File: src/rtl/cpu_step_sequencer_pkg.sv
// Shared phase codes and datapath widths
// for the trainer CPU step sequencer.
package cpu_step_sequencer_pkg;

  localparam int INSTR_W = 8;
  localparam int STEP_W  = 16;

  typedef enum logic [2:0] {
    PH_IDLE      = 3'd0,
    PH_FETCH     = 3'd1,
    PH_DECODE    = 3'd2,
    PH_EXECUTE   = 3'd3,
    PH_WRITEBACK = 3'd4
  } phase_e;

endpackage

File: src/rtl/cpu_step_sequencer_btn_debounce.sv
// Button synchronizer, debouncer and
// one-cycle rising-edge step request.
module btn_debounce #(
  parameter int DEBOUNCE_CYCLES = 16
) (
  input  logic clk,
  input  logic rst_n,
  input  logic btn,
  output logic step_req
);

  localparam int CW = $clog2(DEBOUNCE_CYCLES + 1);

  logic          sync1_q;
  logic          sync2_q;
  logic          deb_q;
  logic          deb_d1_q;
  logic [CW-1:0] cnt_q;

  always_ff @(posedge clk or negedge rst_n) begin
    if (!rst_n) begin
      sync1_q  <= 1'b0;
      sync2_q  <= 1'b0;
      deb_q    <= 1'b0;
      deb_d1_q <= 1'b0;
      cnt_q    <= '0;
      step_req <= 1'b0;
    end else begin
      sync1_q  <= btn;
      sync2_q  <= sync1_q;
      deb_d1_q <= deb_q;
      step_req <= deb_q & ~deb_d1_q;
      // accept the new level on the last of the required differing samples
      if (sync2_q == deb_q) begin
        cnt_q <= '0;
      end else if (cnt_q == CW'(DEBOUNCE_CYCLES - 1)) begin
        deb_q <= sync2_q;
        cnt_q <= '0;
      end else begin
        cnt_q <= cnt_q + CW'(1);
      end
    end
  end

endmodule

File: src/rtl/cpu_step_sequencer.sv
// Step sequencer: button or auto-run timer
// drives one FETCH/DECODE/EXECUTE/WRITEBACK pass.
module cpu_step_sequencer
  import cpu_step_sequencer_pkg::*;
#(
  parameter int DEBOUNCE_CYCLES = 16,
  parameter int RUN_DIV         = 8,
  parameter int EXEC_TIMEOUT    = 64
) (
  input  logic               clk,
  input  logic               rst_n,
  input  logic               step_btn,
  input  logic               run_mode,
  input  logic [INSTR_W-1:0] instr_in,
  input  logic               exec_done,
  output logic [INSTR_W-1:0] ir,
  output logic               ir_load,
  output logic               reg_rd_en,
  output logic               alu_en,
  output logic               reg_wr_en,
  output logic               flag_wr_en,
  output logic               busy,
  output logic [2:0]         phase,
  output logic [STEP_W-1:0]  step_count,
  output logic               fault
);

  localparam int DW = $clog2(RUN_DIV + 1);
  localparam int TW = $clog2(EXEC_TIMEOUT + 1);

  phase_e              state_q;
  phase_e              state_d;
  logic                btn_req;
  logic                auto_req;
  logic                step_req;
  logic                tmo_hit;
  logic [DW-1:0]       div_q;
  logic [TW-1:0]       tmo_q;
  logic [INSTR_W-1:0]  ir_q;
  logic [STEP_W-1:0]   step_cnt_q;
  logic                fault_q;

  btn_debounce #(
    .DEBOUNCE_CYCLES(DEBOUNCE_CYCLES)
  ) u_btn (
    .clk      (clk),
    .rst_n    (rst_n),
    .btn      (step_btn),
    .step_req (btn_req)
  );

  always_comb begin
    auto_req = (state_q == PH_IDLE) && run_mode
               && (div_q == DW'(RUN_DIV));
    step_req = run_mode ? auto_req : btn_req;
    tmo_hit  = (tmo_q == TW'(EXEC_TIMEOUT - 1));
  end

  always_comb begin
    state_d = state_q;
    unique case (state_q)
      PH_IDLE:      if (step_req) state_d = PH_FETCH;
      PH_FETCH:     state_d = PH_DECODE;
      PH_DECODE:    state_d = PH_EXECUTE;
      PH_EXECUTE: begin
        if (exec_done)    state_d = PH_WRITEBACK;
        else if (tmo_hit) state_d = PH_IDLE;
      end
      PH_WRITEBACK: state_d = PH_IDLE;
      default:      state_d = PH_IDLE;
    endcase
  end

  always_ff @(posedge clk or negedge rst_n) begin
    if (!rst_n) begin
      state_q    <= PH_IDLE;
      div_q      <= '0;
      tmo_q      <= '0;
      ir_q       <= '0;
      step_cnt_q <= '0;
      fault_q    <= 1'b0;
    end else begin
      state_q <= state_d;
      // divider only runs while idling in auto-run
      if (state_q == PH_IDLE && run_mode && !auto_req)
        div_q <= div_q + DW'(1);
      else
        div_q <= '0;
      if (state_q == PH_EXECUTE)
        tmo_q <= tmo_q + TW'(1);
      else
        tmo_q <= '0;
      if (state_q == PH_FETCH)
        ir_q <= instr_in;
      if (state_q == PH_WRITEBACK)
        step_cnt_q <= step_cnt_q + STEP_W'(1);
      if (state_q == PH_EXECUTE && !exec_done && tmo_hit)
        fault_q <= 1'b1;
    end
  end

  assign ir_load    = (state_q == PH_FETCH);
  assign reg_rd_en  = (state_q == PH_DECODE);
  assign alu_en     = (state_q == PH_EXECUTE);
  assign reg_wr_en  = (state_q == PH_WRITEBACK);
  assign flag_wr_en = (state_q == PH_WRITEBACK);
  assign busy       = (state_q != PH_IDLE);
  assign phase      = state_q;
  assign ir         = ir_q;
  assign step_count = step_cnt_q;
  assign fault      = fault_q;

endmodule

File: config.mk
export PLATFORM = asap7
export DESIGN_NAME = cpu_step_sequencer
export DESIGN_NICKNAME = d
export VERILOG_FILES = /design/src/rtl/cpu_step_sequencer_pkg.sv /design/src/rtl/cpu_step_sequencer_btn_debounce.sv /design/src/rtl/cpu_step_sequencer.sv
export SDC_FILE = /design/constraint.sdc
export NUM_CORES = 1
export LEC_CHECK = 0
export BUFFER_PORTS_ARGS = -buffer_cell BUFx4_ASAP7_75t_R
export CAP_MARGIN = 20
export CORE_AREA = 1.5 1.5 9.7 9.9
export CORNER = WC
export DETAILED_ROUTE_END_ITERATION = 8
export DIE_AREA = 0 0 11.2 11.4
export GPL_ROUTABILITY_DRIVEN = 0
export GPL_TIMING_DRIVEN = 0
export MAX_ROUTING_LAYER = M5
export PLACE_DENSITY = 0.76
export SYNTH_ARGS = -nofsm -noshare
export SYNTH_HDL_FRONTEND = slang
export SYNTH_SLANG_ARGS = --single-unit
export TNS_END_PERCENT = 50
File: constraint.sdc
# times in ps, capacitances in fF
create_clock -name clk -period 367 [get_ports clk]
set_input_delay 73.4 -clock clk [delete_from_list [all_inputs] [get_ports clk]]
set_output_delay 73.4 -clock clk [all_outputs]
set_load 0.5 [all_outputs]
* Word level (Yosys, flattened, before mapping)
Index checks and enable logic that the tools add are counted.
** Word-level totals
- Register bits after elaboration :: 49
- Bits of input ports :: 13
- Output and inout port bits :: 34
- Logic and storage cells :: 49
** Cells by class
- Add/sub/neg operators :: 4
- Eq/ne operators :: 10
- Multiplexer cells :: 9
- Bitwise logic cells :: 3
- Reductions and logical operators :: 11
** Operators by type and width (number)
- $add A16 B1 Y16 const B :: 1
- $pmux W3 S4 :: 1
- $mux W5 :: 2
- $mux W3 :: 3
- $add A7 B1 Y7 const B :: 1
- $eq A7 B6 Y1 const B :: 1
- $mux W7 :: 1
- $eq A3 B2 Y1 const B :: 2
- $add A5 B1 Y5 const B :: 1
- $eq A5 B4 Y1 const B :: 1
- $logic_and A1 B1 Y1 :: 5
- $add A4 B1 Y4 const B :: 1
- $eq A4 B4 Y1 const B :: 1
- $mux W4 :: 1
- $reduce_and A2 Y1 :: 2
- $eq A3 B1 Y1 const B :: 1
- $eq A3 B3 Y1 const B :: 1
- $logic_not A3 Y1 :: 1
- $ne A3 B2 Y1 const B :: 1
- $reduce_bool A3 Y1 :: 1
- $logic_not A1 Y1 :: 2
- $ne A2 B2 Y1 const B :: 1
- $not A1 Y1 :: 2
- $and A1 B1 Y1 :: 1
- other kinds (2) :: 2

* Longest topological paths before layout
Gate-level depths: netlist of run 1.
- Word-level depth :: 6
- Gate-level depth with buffers :: 5
- Depth with buffers taken out :: 4

* Cells and area by module
Synthesis of run 1 repeated with hierarchy kept, for this count alone.
** Unflattened totals
- Cell total of the unflattened synthesis :: 202
- Area, all modules :: 32.484 µm²
** By module, submodules not included
- cpu_step_sequencer :: instances 1, cells each 172, area an instance 26.929 µm², seq. area each 14.784 µm²
- btn_debounce :: instances 1, cells each 30, area an instance 5.555 µm², seq. area each 3.791 µm²

* Worst setup path before layout of run 1
No wires, ideal clock.
- Kind :: register to register
- From :: reg step_cnt_q[0], in the netlist step_count[0]
- To :: reg step_cnt_q[15], in the netlist step_count[15]
- Setup time :: 37.2 ps
- Arrival time :: 368.5 ps
- Required time :: 329.8 ps
- Setup slack :: -38.7 ps
- Cell stages (with the launch flop) :: 6
- Path buffers :: 1
- Clock period less this slack :: 405.7 ps
- Path through :: DFFASRHQNx1 OR3x1 OR5x1 BUFx6f OR5x1 XNOR2x1
** Between the ends
- Longest elaborated chain between the ends :: 1
** Ends and longest elaborated chain
- start: declaration :: RTL line cpu_step_sequencer.sv:40 : logic [STEP_W-1:0] step_cnt_q;
- start signal: assignment :: RTL line cpu_step_sequencer.sv:96 : step_cnt_q <= step_cnt_q + STEP_W'(1);
- $add A16 B1 Y16 :: RTL line cpu_step_sequencer.sv:96
Every way passes these cells.
A chain may end at the register's enable or synchronous reset.

* Worst setup path after layout of run 1
- From :: reg state_q[1], in the netlist phase[1]
- To :: reg step_cnt_q[15], in the netlist step_count[15]
** Between the ends
- Longest elaborated chain between the ends :: 1
** Ends and longest elaborated chain
- start: declaration :: RTL line cpu_step_sequencer.sv:31 : phase_e state_q;
- start signal: assignment :: RTL line cpu_step_sequencer.sv:83 : state_q <= state_d;
- $eq A3 B3 Y1 :: RTL line cpu_step_sequencer.sv:95 : if (state_q == PH_WRITEBACK)
Every way passes these cells.

==> results of run 1 <==
-- metal layers --
| layer | track usage, % | vias up | share of wire, % |
|---|---|---|---|
| M3 | 11.4 | 103 | 51 |
| M4 | 1.74 | 33 | 5.9 |
| M5 | 3.06 | 0 | 6.9 |
| M6 | - | 0 | 0 |
| M2 | 12.3 | 1210 | 36 |
| M7 | - | - | 0 |
| M1 | - | 839 | - |
-- layout by cell type, fill, tap and decap left out, drive strengths merged --
cell type | netlist | layout
XNOR2 | 15 | 15
INV | 34 | 36
NOR2 | 11 | 11
OR5 | 3 | 3
AND2 | 11 | 11
OR2 | 4 | 4
AND3 | 15 | 15
NAND2 | 7 | 7
OAI21 | 6 | 6
AO21 | 8 | 8
BUF | 6 | 85
DFFASRHQN | 49 | 49
OR4 | 8 | 8
AOI21 | 2 | 2
TIEHI | 1 | 49
XOR2 | 6 | 6
OA21 | 1 | 1
OR3 | 15 | 15
-- timing repair --
item / CTS / global route
pin swaps: 11 / 10
setup endpoints to repair: 28 / 29
cloned: 0 / 0
hold buffers: 1 / 2
gates resized for setup: 46 / 24
setup buffers: 23 / 4
endpoints found under the hold margin: 1 / 2
-- cell type report --
class | count | area (um2)
clock buffers | 6 | 0.569
well taps | 60 | 1.75
tie cells | 49 | 2.14
flip-flops and latches | 49 | 18.6
repair buffers | 76 | 8.02
plain buffers | 3 | 0.379
fillers | 328 | 20.4
multi-input cells | 112 | 12.4
clock inverters | 2 | 0.204
inverters | 34 | 1.62
-- power by group through the flow --
stage	sequential [mW]	combinational, mW	clock [mW]
after floorplan	0.136	0.0771	0
final	0.132	0.193	0.0644
after detailed placement	0.139	0.130	0
after CTS	0.132	0.184	0.0650
after global routing	0.133	0.201	0.0700
after global placement	0.138	0.129	0
-- cells by family (layout without fill, tap and decap cells) --
kind of cell / after synthesis / in the layout / share of synthesized area, %
other cells: 1 / 49 / 0.135
xor+xnor: 21 / 21 / 10.5
flops: 49 / 49 / 57.1
compound gates: 17 / 17 / 5.34
simple gates: 74 / 74 / 20.8
buf+inv: 40 / 121 / 6.14
-- registers in the layout, indices dropped and copies added, names as in the netlist --
| name | count |
|---|---|
| div_q | 4 |
| fault | 1 |
| ir | 8 |
| phase | 3 |
| step_count | 16 |
| tmo_q | 7 |
| u_btn.cnt_q | 5 |
| u_btn.deb_d1_q | 1 |
| u_btn.deb_q | 1 |
| u_btn.step_req | 1 |
| u_btn.sync1_q | 1 |
| u_btn.sync2_q | 1 |
-- worst max-delay path by stage --
stage	depth (start not counted)	to	startpoint
2_1_floorplan	5	step_count[15]	step_count[0]
3_3_place_gp	5	ir_load	phase[0]
3_5_place_dp	5	ir_load	phase[0]
4_1_cts	7	step_count[15]	phase[0]
5_1_grt	5	reg_wr_en	phase[2]
6_report	7	step_count[15]	phase[1]
-- worst max-delay path, cell delays in order (launching register included) --
cell,delay (ps)
DFFASRHQNx1,105
BUFx3,41
NAND2x2,21
BUFx6f,30
OR5x1,66
BUFx6f,37
OR5x1,80
XNOR2x1,21
==> impl_metrics.env, run 1 <==
export IMPL_nets=343
export IMPL_rsz0062_at_grt="true"
export IMPL_start_util_pct=49.2
export IMPL_ant_nets=0
export IMPL_postSynth_asyncResetShare_pct=100
export IMPL_synth_cells=202
export IMPL_timing_final_crit_share_pct=117
export IMPL_final_cell_area_um2=45.6
export IMPL_yosysMostFrequentCell="DFFASRHQNx1"
export IMPL_critPathLaunchType="flop"
export IMPL_relSlewSlack_pct=44.1
export IMPL_m2_length_um=218
export IMPL_netSwitchingFraction_pct=33.7
export IMPL_synth_top_cell_area_share_pct=57.1
export IMPL_cts_root_buf="BUFx2"
export IMPL_syn_avg_cell_area_um2=0.161
export IMPL_hold_class="primary input to async pin"
export IMPL_worstPathArrival_ps=488
export IMPL_antenna_cells=0
export IMPL_syn_cell_area_um2=32.5
export IMPL_maxCapViolCount=0
export IMPL_setup_ws_ps=-61.5
export IMPL_r2r_cells=7
export IMPL_clk_pin_slew_ps=74
export IMPL_io_buffers=46
export IMPL_cp_required_ps=426
export IMPL_overflow=0
export IMPL_synthDistinctLibCells=22
export IMPL_die_area_um2=128
export IMPL_cts_tree="built"
export IMPL_drive_above_1_share_pct=40.8
export IMPL_wirelength_um=609
export IMPL_synth_area_top_cells="DFFASRHQNx1 (57%), XNOR2x2 (5.9%), INVx1 (4.6%), AND3x1 (4.0%), OR3x1 (4.0%)"
export IMPL_die_h_um=11.4
export IMPL_power_switching_uw=131
export IMPL_finish_utilization_pct=69.1
export IMPL_p_int_uw=257
export IMPL_dp_hpwl_um=424
export IMPL_routed_wl_m3_um=311
export IMPL_clock_sinks=49
export IMPL_setup_violations=24
export IMPL_wl_m4_um=36
export IMPL_r2r_end="step_count[15]"
export IMPL_htreeDepth=2
export IMPL_drt_drc_violations_left=0
export IMPL_setup_reg_to_reg_worst_slack_ps=-61
export IMPL_total_power_uw=389
export IMPL_die_width_um=11.2
export IMPL_vdd_ir_drop_max_mv=2.37
export IMPL_p_comb_share_pct=49.6
export IMPL_avgViaCountPerCell=5.59
export IMPL_hold_viol=0
export IMPL_grt_pass1_vias=2084
export IMPL_yosys_top_cells_count="DFFASRHQNx1 (49), INVx1 (34), AND3x1 (15), OR3x1 (15), XNOR2x2 (12)"
export IMPL_outcome="finished, violations left"
export IMPL_firstDrtPassIters=3
export IMPL_synth_seq_cells=49
export IMPL_syn_to_final_growth_pct=40.4
export IMPL_clk_latency_ps=87
export IMPL_p_clk_share_pct=16.5
export IMPL_end_kind="flop"
export IMPL_max_freq_mhz=2330
export IMPL_placed_cells=356
export IMPL_row_count=30
export IMPL_place_area_um2=41.1
export IMPL_synthFlopType="DFFASRHQNx1"
export IMPL_yosys_area_top_type="DFFASRHQNx1"
export IMPL_finalNonFillerCells=391
export IMPL_drtIter0Drc=61
export IMPL_critical_path_class="flop to flop"
export IMPL_critPathMaxFanout=8
export IMPL_clockBufferDepth=2
export IMPL_dr_total_vias=2185
export IMPL_rr_startpoint="phase[1]"
export IMPL_clock_skew_ps=11.7
export IMPL_cts_buffers_inserted=5
export IMPL_ios=47
export IMPL_setup_tns_final_ps=-815
export IMPL_p_per_area_nw_per_um2=8530
export IMPL_finalCriticalPeriod_ps=428
export IMPL_grt_use_total_pct=7.56
export IMPL_yosysWarningCount=1
export IMPL_violations="setup timing"
export IMPL_worst_pin_slew_ps=179
export IMPL_fp_coreArea_um2=66.0
export IMPL_grt_pass1_wl_um=968
export IMPL_grt_max_degree=50
export IMPL_synth_seq_area_share_pct=57.1
export IMPL_routedWlPerCell_um=1.56
export IMPL_pre_cts_slack_ps=-72.3
export IMPL_final_max_slew_viol_count=0
export IMPL_holdWs_ps=9.71
export IMPL_leakage_nw=547
export IMPL_power_frac_seq_pct=33.9
(Power assumes the default switching activity.)
==> run 2, diff against run 1 <==
Settings changed: REMOVE_ABC_BUFFERS from default to 1.
==> run 2 against run 1 <==
The run still ends with setup timing unresolved. Cell area fell by 1.4%. Fmax rose by 5.1%. Final cell count fell by 1.5%. Clock-buffer cell count did not move. Clock skew fell by 0.33 ps. Flip-flop and latch count did not move. Utilization fell by 0.99 points. Sequential share of layout area rose by 0.59 points. Critical path type unchanged. Critical endpoint is now step_count[8]. Largest power group unchanged.
==> impl_metrics.env, run 2 (synthesized netlist as in run 1, its figures left out) <==
export IMPL_wirelength_um=595
export IMPL_die_area_um2=128
export IMPL_relSlewSlack_pct=44.8
export IMPL_drive_above_1_share_pct=40.6
export IMPL_final_max_slew_viol_count=0
export IMPL_antenna_cells=0
export IMPL_cp_required_ps=421
export IMPL_total_power_uw=371
export IMPL_clk_latency_ps=84
export IMPL_grt_use_total_pct=7.34
export IMPL_routedWlPerCell_um=1.55
export IMPL_grt_pass1_wl_um=945
export IMPL_crit_chain="OR3x1, OR5x1, OR3x1, XNOR2x2"
export IMPL_crit_family="simple AND/OR/NAND/NOR gates"
export IMPL_holdWs_ps=12.4
export IMPL_largest_reg_flops=16
export IMPL_outcome="finished, violations left"
export IMPL_finalNonFillerCells=385
export IMPL_cts_tree="built"
export IMPL_placed_cells=350
export IMPL_dr_total_vias=2194
export IMPL_ios=47
export IMPL_vdd_ir_drop_max_mv=2.91
export IMPL_crit_top_cell="OR3x1"
export IMPL_drt_drc_violations_left=0
export IMPL_cts_root_buf="BUFx2"
export IMPL_critical_path_class="flop to flop"
export IMPL_rsz0062_at_grt="true"
export IMPL_p_per_area_nw_per_um2=8260
export IMPL_max_freq_mhz=2450
export IMPL_finalCriticalPeriod_ps=408
export IMPL_hold_viol=0
export IMPL_clockBufferDepth=2
export IMPL_leakage_nw=530
export IMPL_final_cell_mix="DFFASRHQNx1 (49), TIEHIx1 (49), BUFx4 (36), INVx1 (26), BUFx2 (17)"
export IMPL_end_kind="flop"
export IMPL_cpMaxStageDelayCell="OR5x1"
export IMPL_grt_max_degree=50
export IMPL_die_h_um=11.4
export IMPL_avgViaCountPerCell=5.70
export IMPL_dp_hpwl_um=414
export IMPL_overflow=0
export IMPL_row_count=30
export IMPL_ant_nets=0
export IMPL_maxCapViolCount=0
export IMPL_path_buf_inv=0
export IMPL_die_width_um=11.2
export IMPL_violations="setup timing"
export IMPL_clock_skew_ps=11.3
export IMPL_clk_pin_slew_ps=66
export IMPL_drtIter0Drc=63
export IMPL_timing_final_crit_share_pct=111
export IMPL_syn_to_final_growth_pct=38.3
export IMPL_fp_coreArea_um2=66.0
export IMPL_htreeDepth=2
export IMPL_setup_violations=19
export IMPL_io_buffers=46
export IMPL_grt_pass1_vias=2054
export IMPL_slowest_delay_ps=109
export IMPL_cts_buffers_inserted=5
export IMPL_hold_class="primary input to flop"
export IMPL_nets=339
export IMPL_start_util_pct=49.2
export IMPL_critPathMaxFanout=8
export IMPL_setup_ws_ps=-40.8
export IMPL_clock_sinks=49
export IMPL_firstDrtPassIters=2
export IMPL_critPathLaunchType="flop"
export IMPL_worstPathArrival_ps=462
export IMPL_worst_pin_slew_ps=176
-- run 2: path summary, 6_finish.rpt --
kind	from	endpoint	slack, ps	cells after the start
worst max-delay path	step_count[0]	step_count[8]	-41	4
max in group asynchronous	rst_n	u_btn.step_req	297	1
worst max register to register	step_count[0]	step_count[8]	-41	4
worst min register to register	u_btn.sync1_q	u_btn.sync2_q	67	1
min in group asynchronous	rst_n	step_count[10]	15	1
worst min-delay path	run_mode	div_q[1]	12	2
-- run 2: final cells by class --
class                      count  area (um2)
tap                           60        1.75
inverter                      34        1.68
tie                           49        2.14
sequential                    49        18.6
multi-input combinational    112        12.5
timing repair buffer          75        7.73
fill                         331        21.1
clock buffer                   6       0.569
-- run 2: what timing repair did --
item	in CTS	in global routing
resized for setup	30	32
hold buffers	1	0
pin swaps	9	13
hold endpoints to repair	1	0
endpoints found under the setup margin	28	27
setup buffers	20	8
-- run 2: layer usage --
metal  track usage (%)  vias to the layer above  routed length (um)
M5                2.78                        0                  40
M4                1.77                       42                  41
M3                11.1                      137                 300
M6                   -                        0                   0
M7                   -                        -                   0
M1                   -                      830                   -
M2                12.1                     1185                 212
-- run 2: power by group --
part	leakage, nW	internal (mW)	total [mW]	switching, mW
clock network	8.96	0.0200	0.0556	0.0356
logic	422	0.112	0.184	0.0716
registers	98.5	0.116	0.132	0.0156
total	530	0.248	0.371	0.123
-- run 2: worst register-to-register path, delay by kind of cell (launching register included) --
kind | cells | stage delay (ps)
XOR/XNOR | 1 | 46
flip-flops | 1 | 108
AND/OR/NAND/NOR | 3 | 226
-- run 2: metrics by stage --
stage	utilization [%]	area, um2	TNS, ps	worst slack [ps]
after global routing	68.1	45.0	-644	-45.2
after detailed placement	61.4	40.5	-518	-72.0
after CTS	66.0	43.6	-444	-38.6
after global placement	61.4	40.5	-483	-72.1
after floorplan	-	34.1	-182	-37.5
final	68.1	45.0	-494	-40.8
==> run 3, diff against run 2 <==
Settings changed: CORE_AREA 1.5 1.5 9.7 9.9 to 1.5 1.5 9.6 9.8, CTS_BUF_LIST from default to BUFx4_ASAP7_75t_R BUFx8_ASAP7_75t_R, DIE_AREA 0 0 11.2 11.4 to 0 0 11.1 11.3, PLACE_DENSITY 0.76 to 0.77.
==> run 3 against run 2 <==
The flow still finishes with violations (setup timing). Clock-buffer cell count is 1 lower. Cell area down 2.6%. Global-route usage is 0.27 points higher. Highest routed layer unchanged. Power is 2.8% lower. Sequential power hardly changed. Hold slack got worse by 1.6 ps. Clock skew is 5.1 ps lower.
==> impl_metrics.env, run 3 (synthesized netlist as in run 1, its figures left out) <==
export IMPL_path_buf_inv=2
export IMPL_grt_busiest_layer="M3"
export IMPL_crit_chain="INVx1, AND3x4, BUFx4"
export IMPL_clk_pin_slew_ps=42
export IMPL_total_power_uw=361
export IMPL_cts_root_buf="BUFx4"
export IMPL_die_h_um=11.3
export IMPL_clockBufferDepth=2
export IMPL_die_width_um=11.1
export IMPL_violations="setup timing"
export IMPL_holdWs_ps=10.8
export IMPL_leakage_nw=498
export IMPL_fp_coreArea_um2=65.2
export IMPL_rr_startpoint="phase[1]"
export IMPL_fill_cells=340
export IMPL_worst_pin_slew_ps=179
export IMPL_wirelength_um=585
export IMPL_syn_to_final_growth_pct=34.8
export IMPL_end_kind="primary output"
export IMPL_cpMaxStageDelayCell="DFFASRHQNx1"
export IMPL_gr_usage_m4_pct=1.83
export IMPL_final_max_slew_viol_count=0
export IMPL_drtIter0Drc=58
export IMPL_slowest_delay_ps=106
export IMPL_die_area_um2=125
export IMPL_outcome="finished, violations left"
export IMPL_setup_ws_ps=-39.5
export IMPL_vdd_ir_drop_max_mv=2.38
export IMPL_clock_skew_ps=6.22
export IMPL_hold_viol=0
export IMPL_m2_usage_pct=11.6
export IMPL_overflow=0
export IMPL_drt_drc_violations_left=0
export IMPL_grt_use_total_pct=7.62
export IMPL_grt_max_degree=50
export IMPL_hold_class="primary input to async pin"
export IMPL_worstPathArrival_ps=333
export IMPL_timing_final_crit_share_pct=111
export IMPL_cts_tree="built"
export IMPL_pre_cts_slack_ps=-83.5
export IMPL_ant_nets=0
export IMPL_critPathMaxFanout=9
export IMPL_setup_violations=19
export IMPL_cts_buffers_inserted=5
export IMPL_r2r_end="step_count[8]"
export IMPL_grt_pass1_vias=2081
export IMPL_nets=331
export IMPL_use_m3_pct=12.2
export IMPL_firstDrtPassIters=3
export IMPL_row_count=30
export IMPL_finalCriticalPeriod_ps=407
export IMPL_relSlewSlack_pct=44.1
export IMPL_htreeDepth=2
export IMPL_ios=47
export IMPL_setup_reg_to_reg_worst_slack_ps=-37
export IMPL_path_depth=3
export IMPL_r2r_cells=5
export IMPL_ff_latch_area_um2=18.6
export IMPL_routedWlPerCell_um=1.55
export IMPL_crit_family="flip-flops"
export IMPL_avgViaCountPerCell=5.72
export IMPL_rsz0062_at_grt="true"
export IMPL_multi_input_area_um2=12.4
export IMPL_p_per_area_nw_per_um2=8240
export IMPL_cp_required_ps=294
export IMPL_finish_utilization_pct=67.2
export IMPL_start_util_pct=49.9
export IMPL_largest_reg_flops=16
export IMPL_antenna_cells=0
export IMPL_dp_hpwl_um=412
export IMPL_dr_total_vias=2161
export IMPL_clock_sinks=49
export IMPL_max_freq_mhz=2460
export IMPL_io_buffers=46
export IMPL_maxCapViolCount=0
export IMPL_final_cell_mix="DFFASRHQNx1 (49), TIEHIx1 (49), BUFx4 (45), INVx1 (30), OR3x1 (15)"
export IMPL_grt_pass1_wl_um=933
export IMPL_drive_above_1_share_pct=37.7
export IMPL_clk_latency_ps=84
export IMPL_critPathLaunchType="flop"
export IMPL_critical_path_class="flop to primary output"
[run 3: changes by cell type in the layout (fill, tap and decap cells not counted)]
cell / previous run / this run
AND3x4: 4 / 3
BUFx10: 1 / 0
OR2x4: 0 / 1
OR2x6: 1 / 0
BUFx3: 12 / 8
BUFx4: 36 / 45
BUFx6f: 13 / 7
INVx3: 1 / 2
AND3x1: 11 / 12
INVx1: 26 / 30
BUFx2: 17 / 10
INVx2: 5 / 3
INVx4: 2 / 1
[run 3: what timing repair did]
item,in CTS,in global routing
endpoints found under the setup margin,28,20
gates cloned,0,0
hold buffers,1,0
gates resized for setup,25,7
setup buffers,17,3
pin swaps,10,7
endpoints found under the hold margin,1,0
[run 3: power by group]
part	switching (mW)	internal (mW)
sequential	0.0165	0.116
combinational	0.0676	0.101
clock	0.0383	0.0209
[run 3: area by class of cell]
class	count	area share, %
clock buffer	5	1.16
clock inverter	2	0.299
sequential	49	42.4
tap	60	3.99
multi-input combinational	112	28.2
timing repair buffer	67	15.4
tie	49	4.89
inverter	34	3.63
[run 3: how the worst max path moves through the flow]
stage / from / to / slack [ps]
2_1_floorplan: step_count[0] / step_count[15] / -37
6_report: phase[0] / alu_en / -40
4_1_cts: phase[0] / alu_en / -36
5_1_grt: phase[0] / alu_en / -49
3_5_place_dp: phase[0] / ir_load / -84
3_3_place_gp: phase[0] / ir_load / -79
[run 3: per-layer routing]
layer | wire length [um] | vias up
M6 | 0 | 0
M4 | 36 | 47
M3 | 296 | 101
M5 | 44 | 0
M1 | - | 816
M7 | 0 | -
M2 | 208 | 1197
[run 3: stage by stage]
stage / cells / setup TNS, ps / cell area [um2]
2_1_floorplan: 244 / -182 / 34.1
3_3_place_gp: 350 / -584 / 40.5
3_5_place_dp: 350 / -669 / 40.5
4_1_cts: 375 / -463 / 43.5
5_1_grt: 378 / -700 / 43.8
6_report: 378 / -506 / 43.8
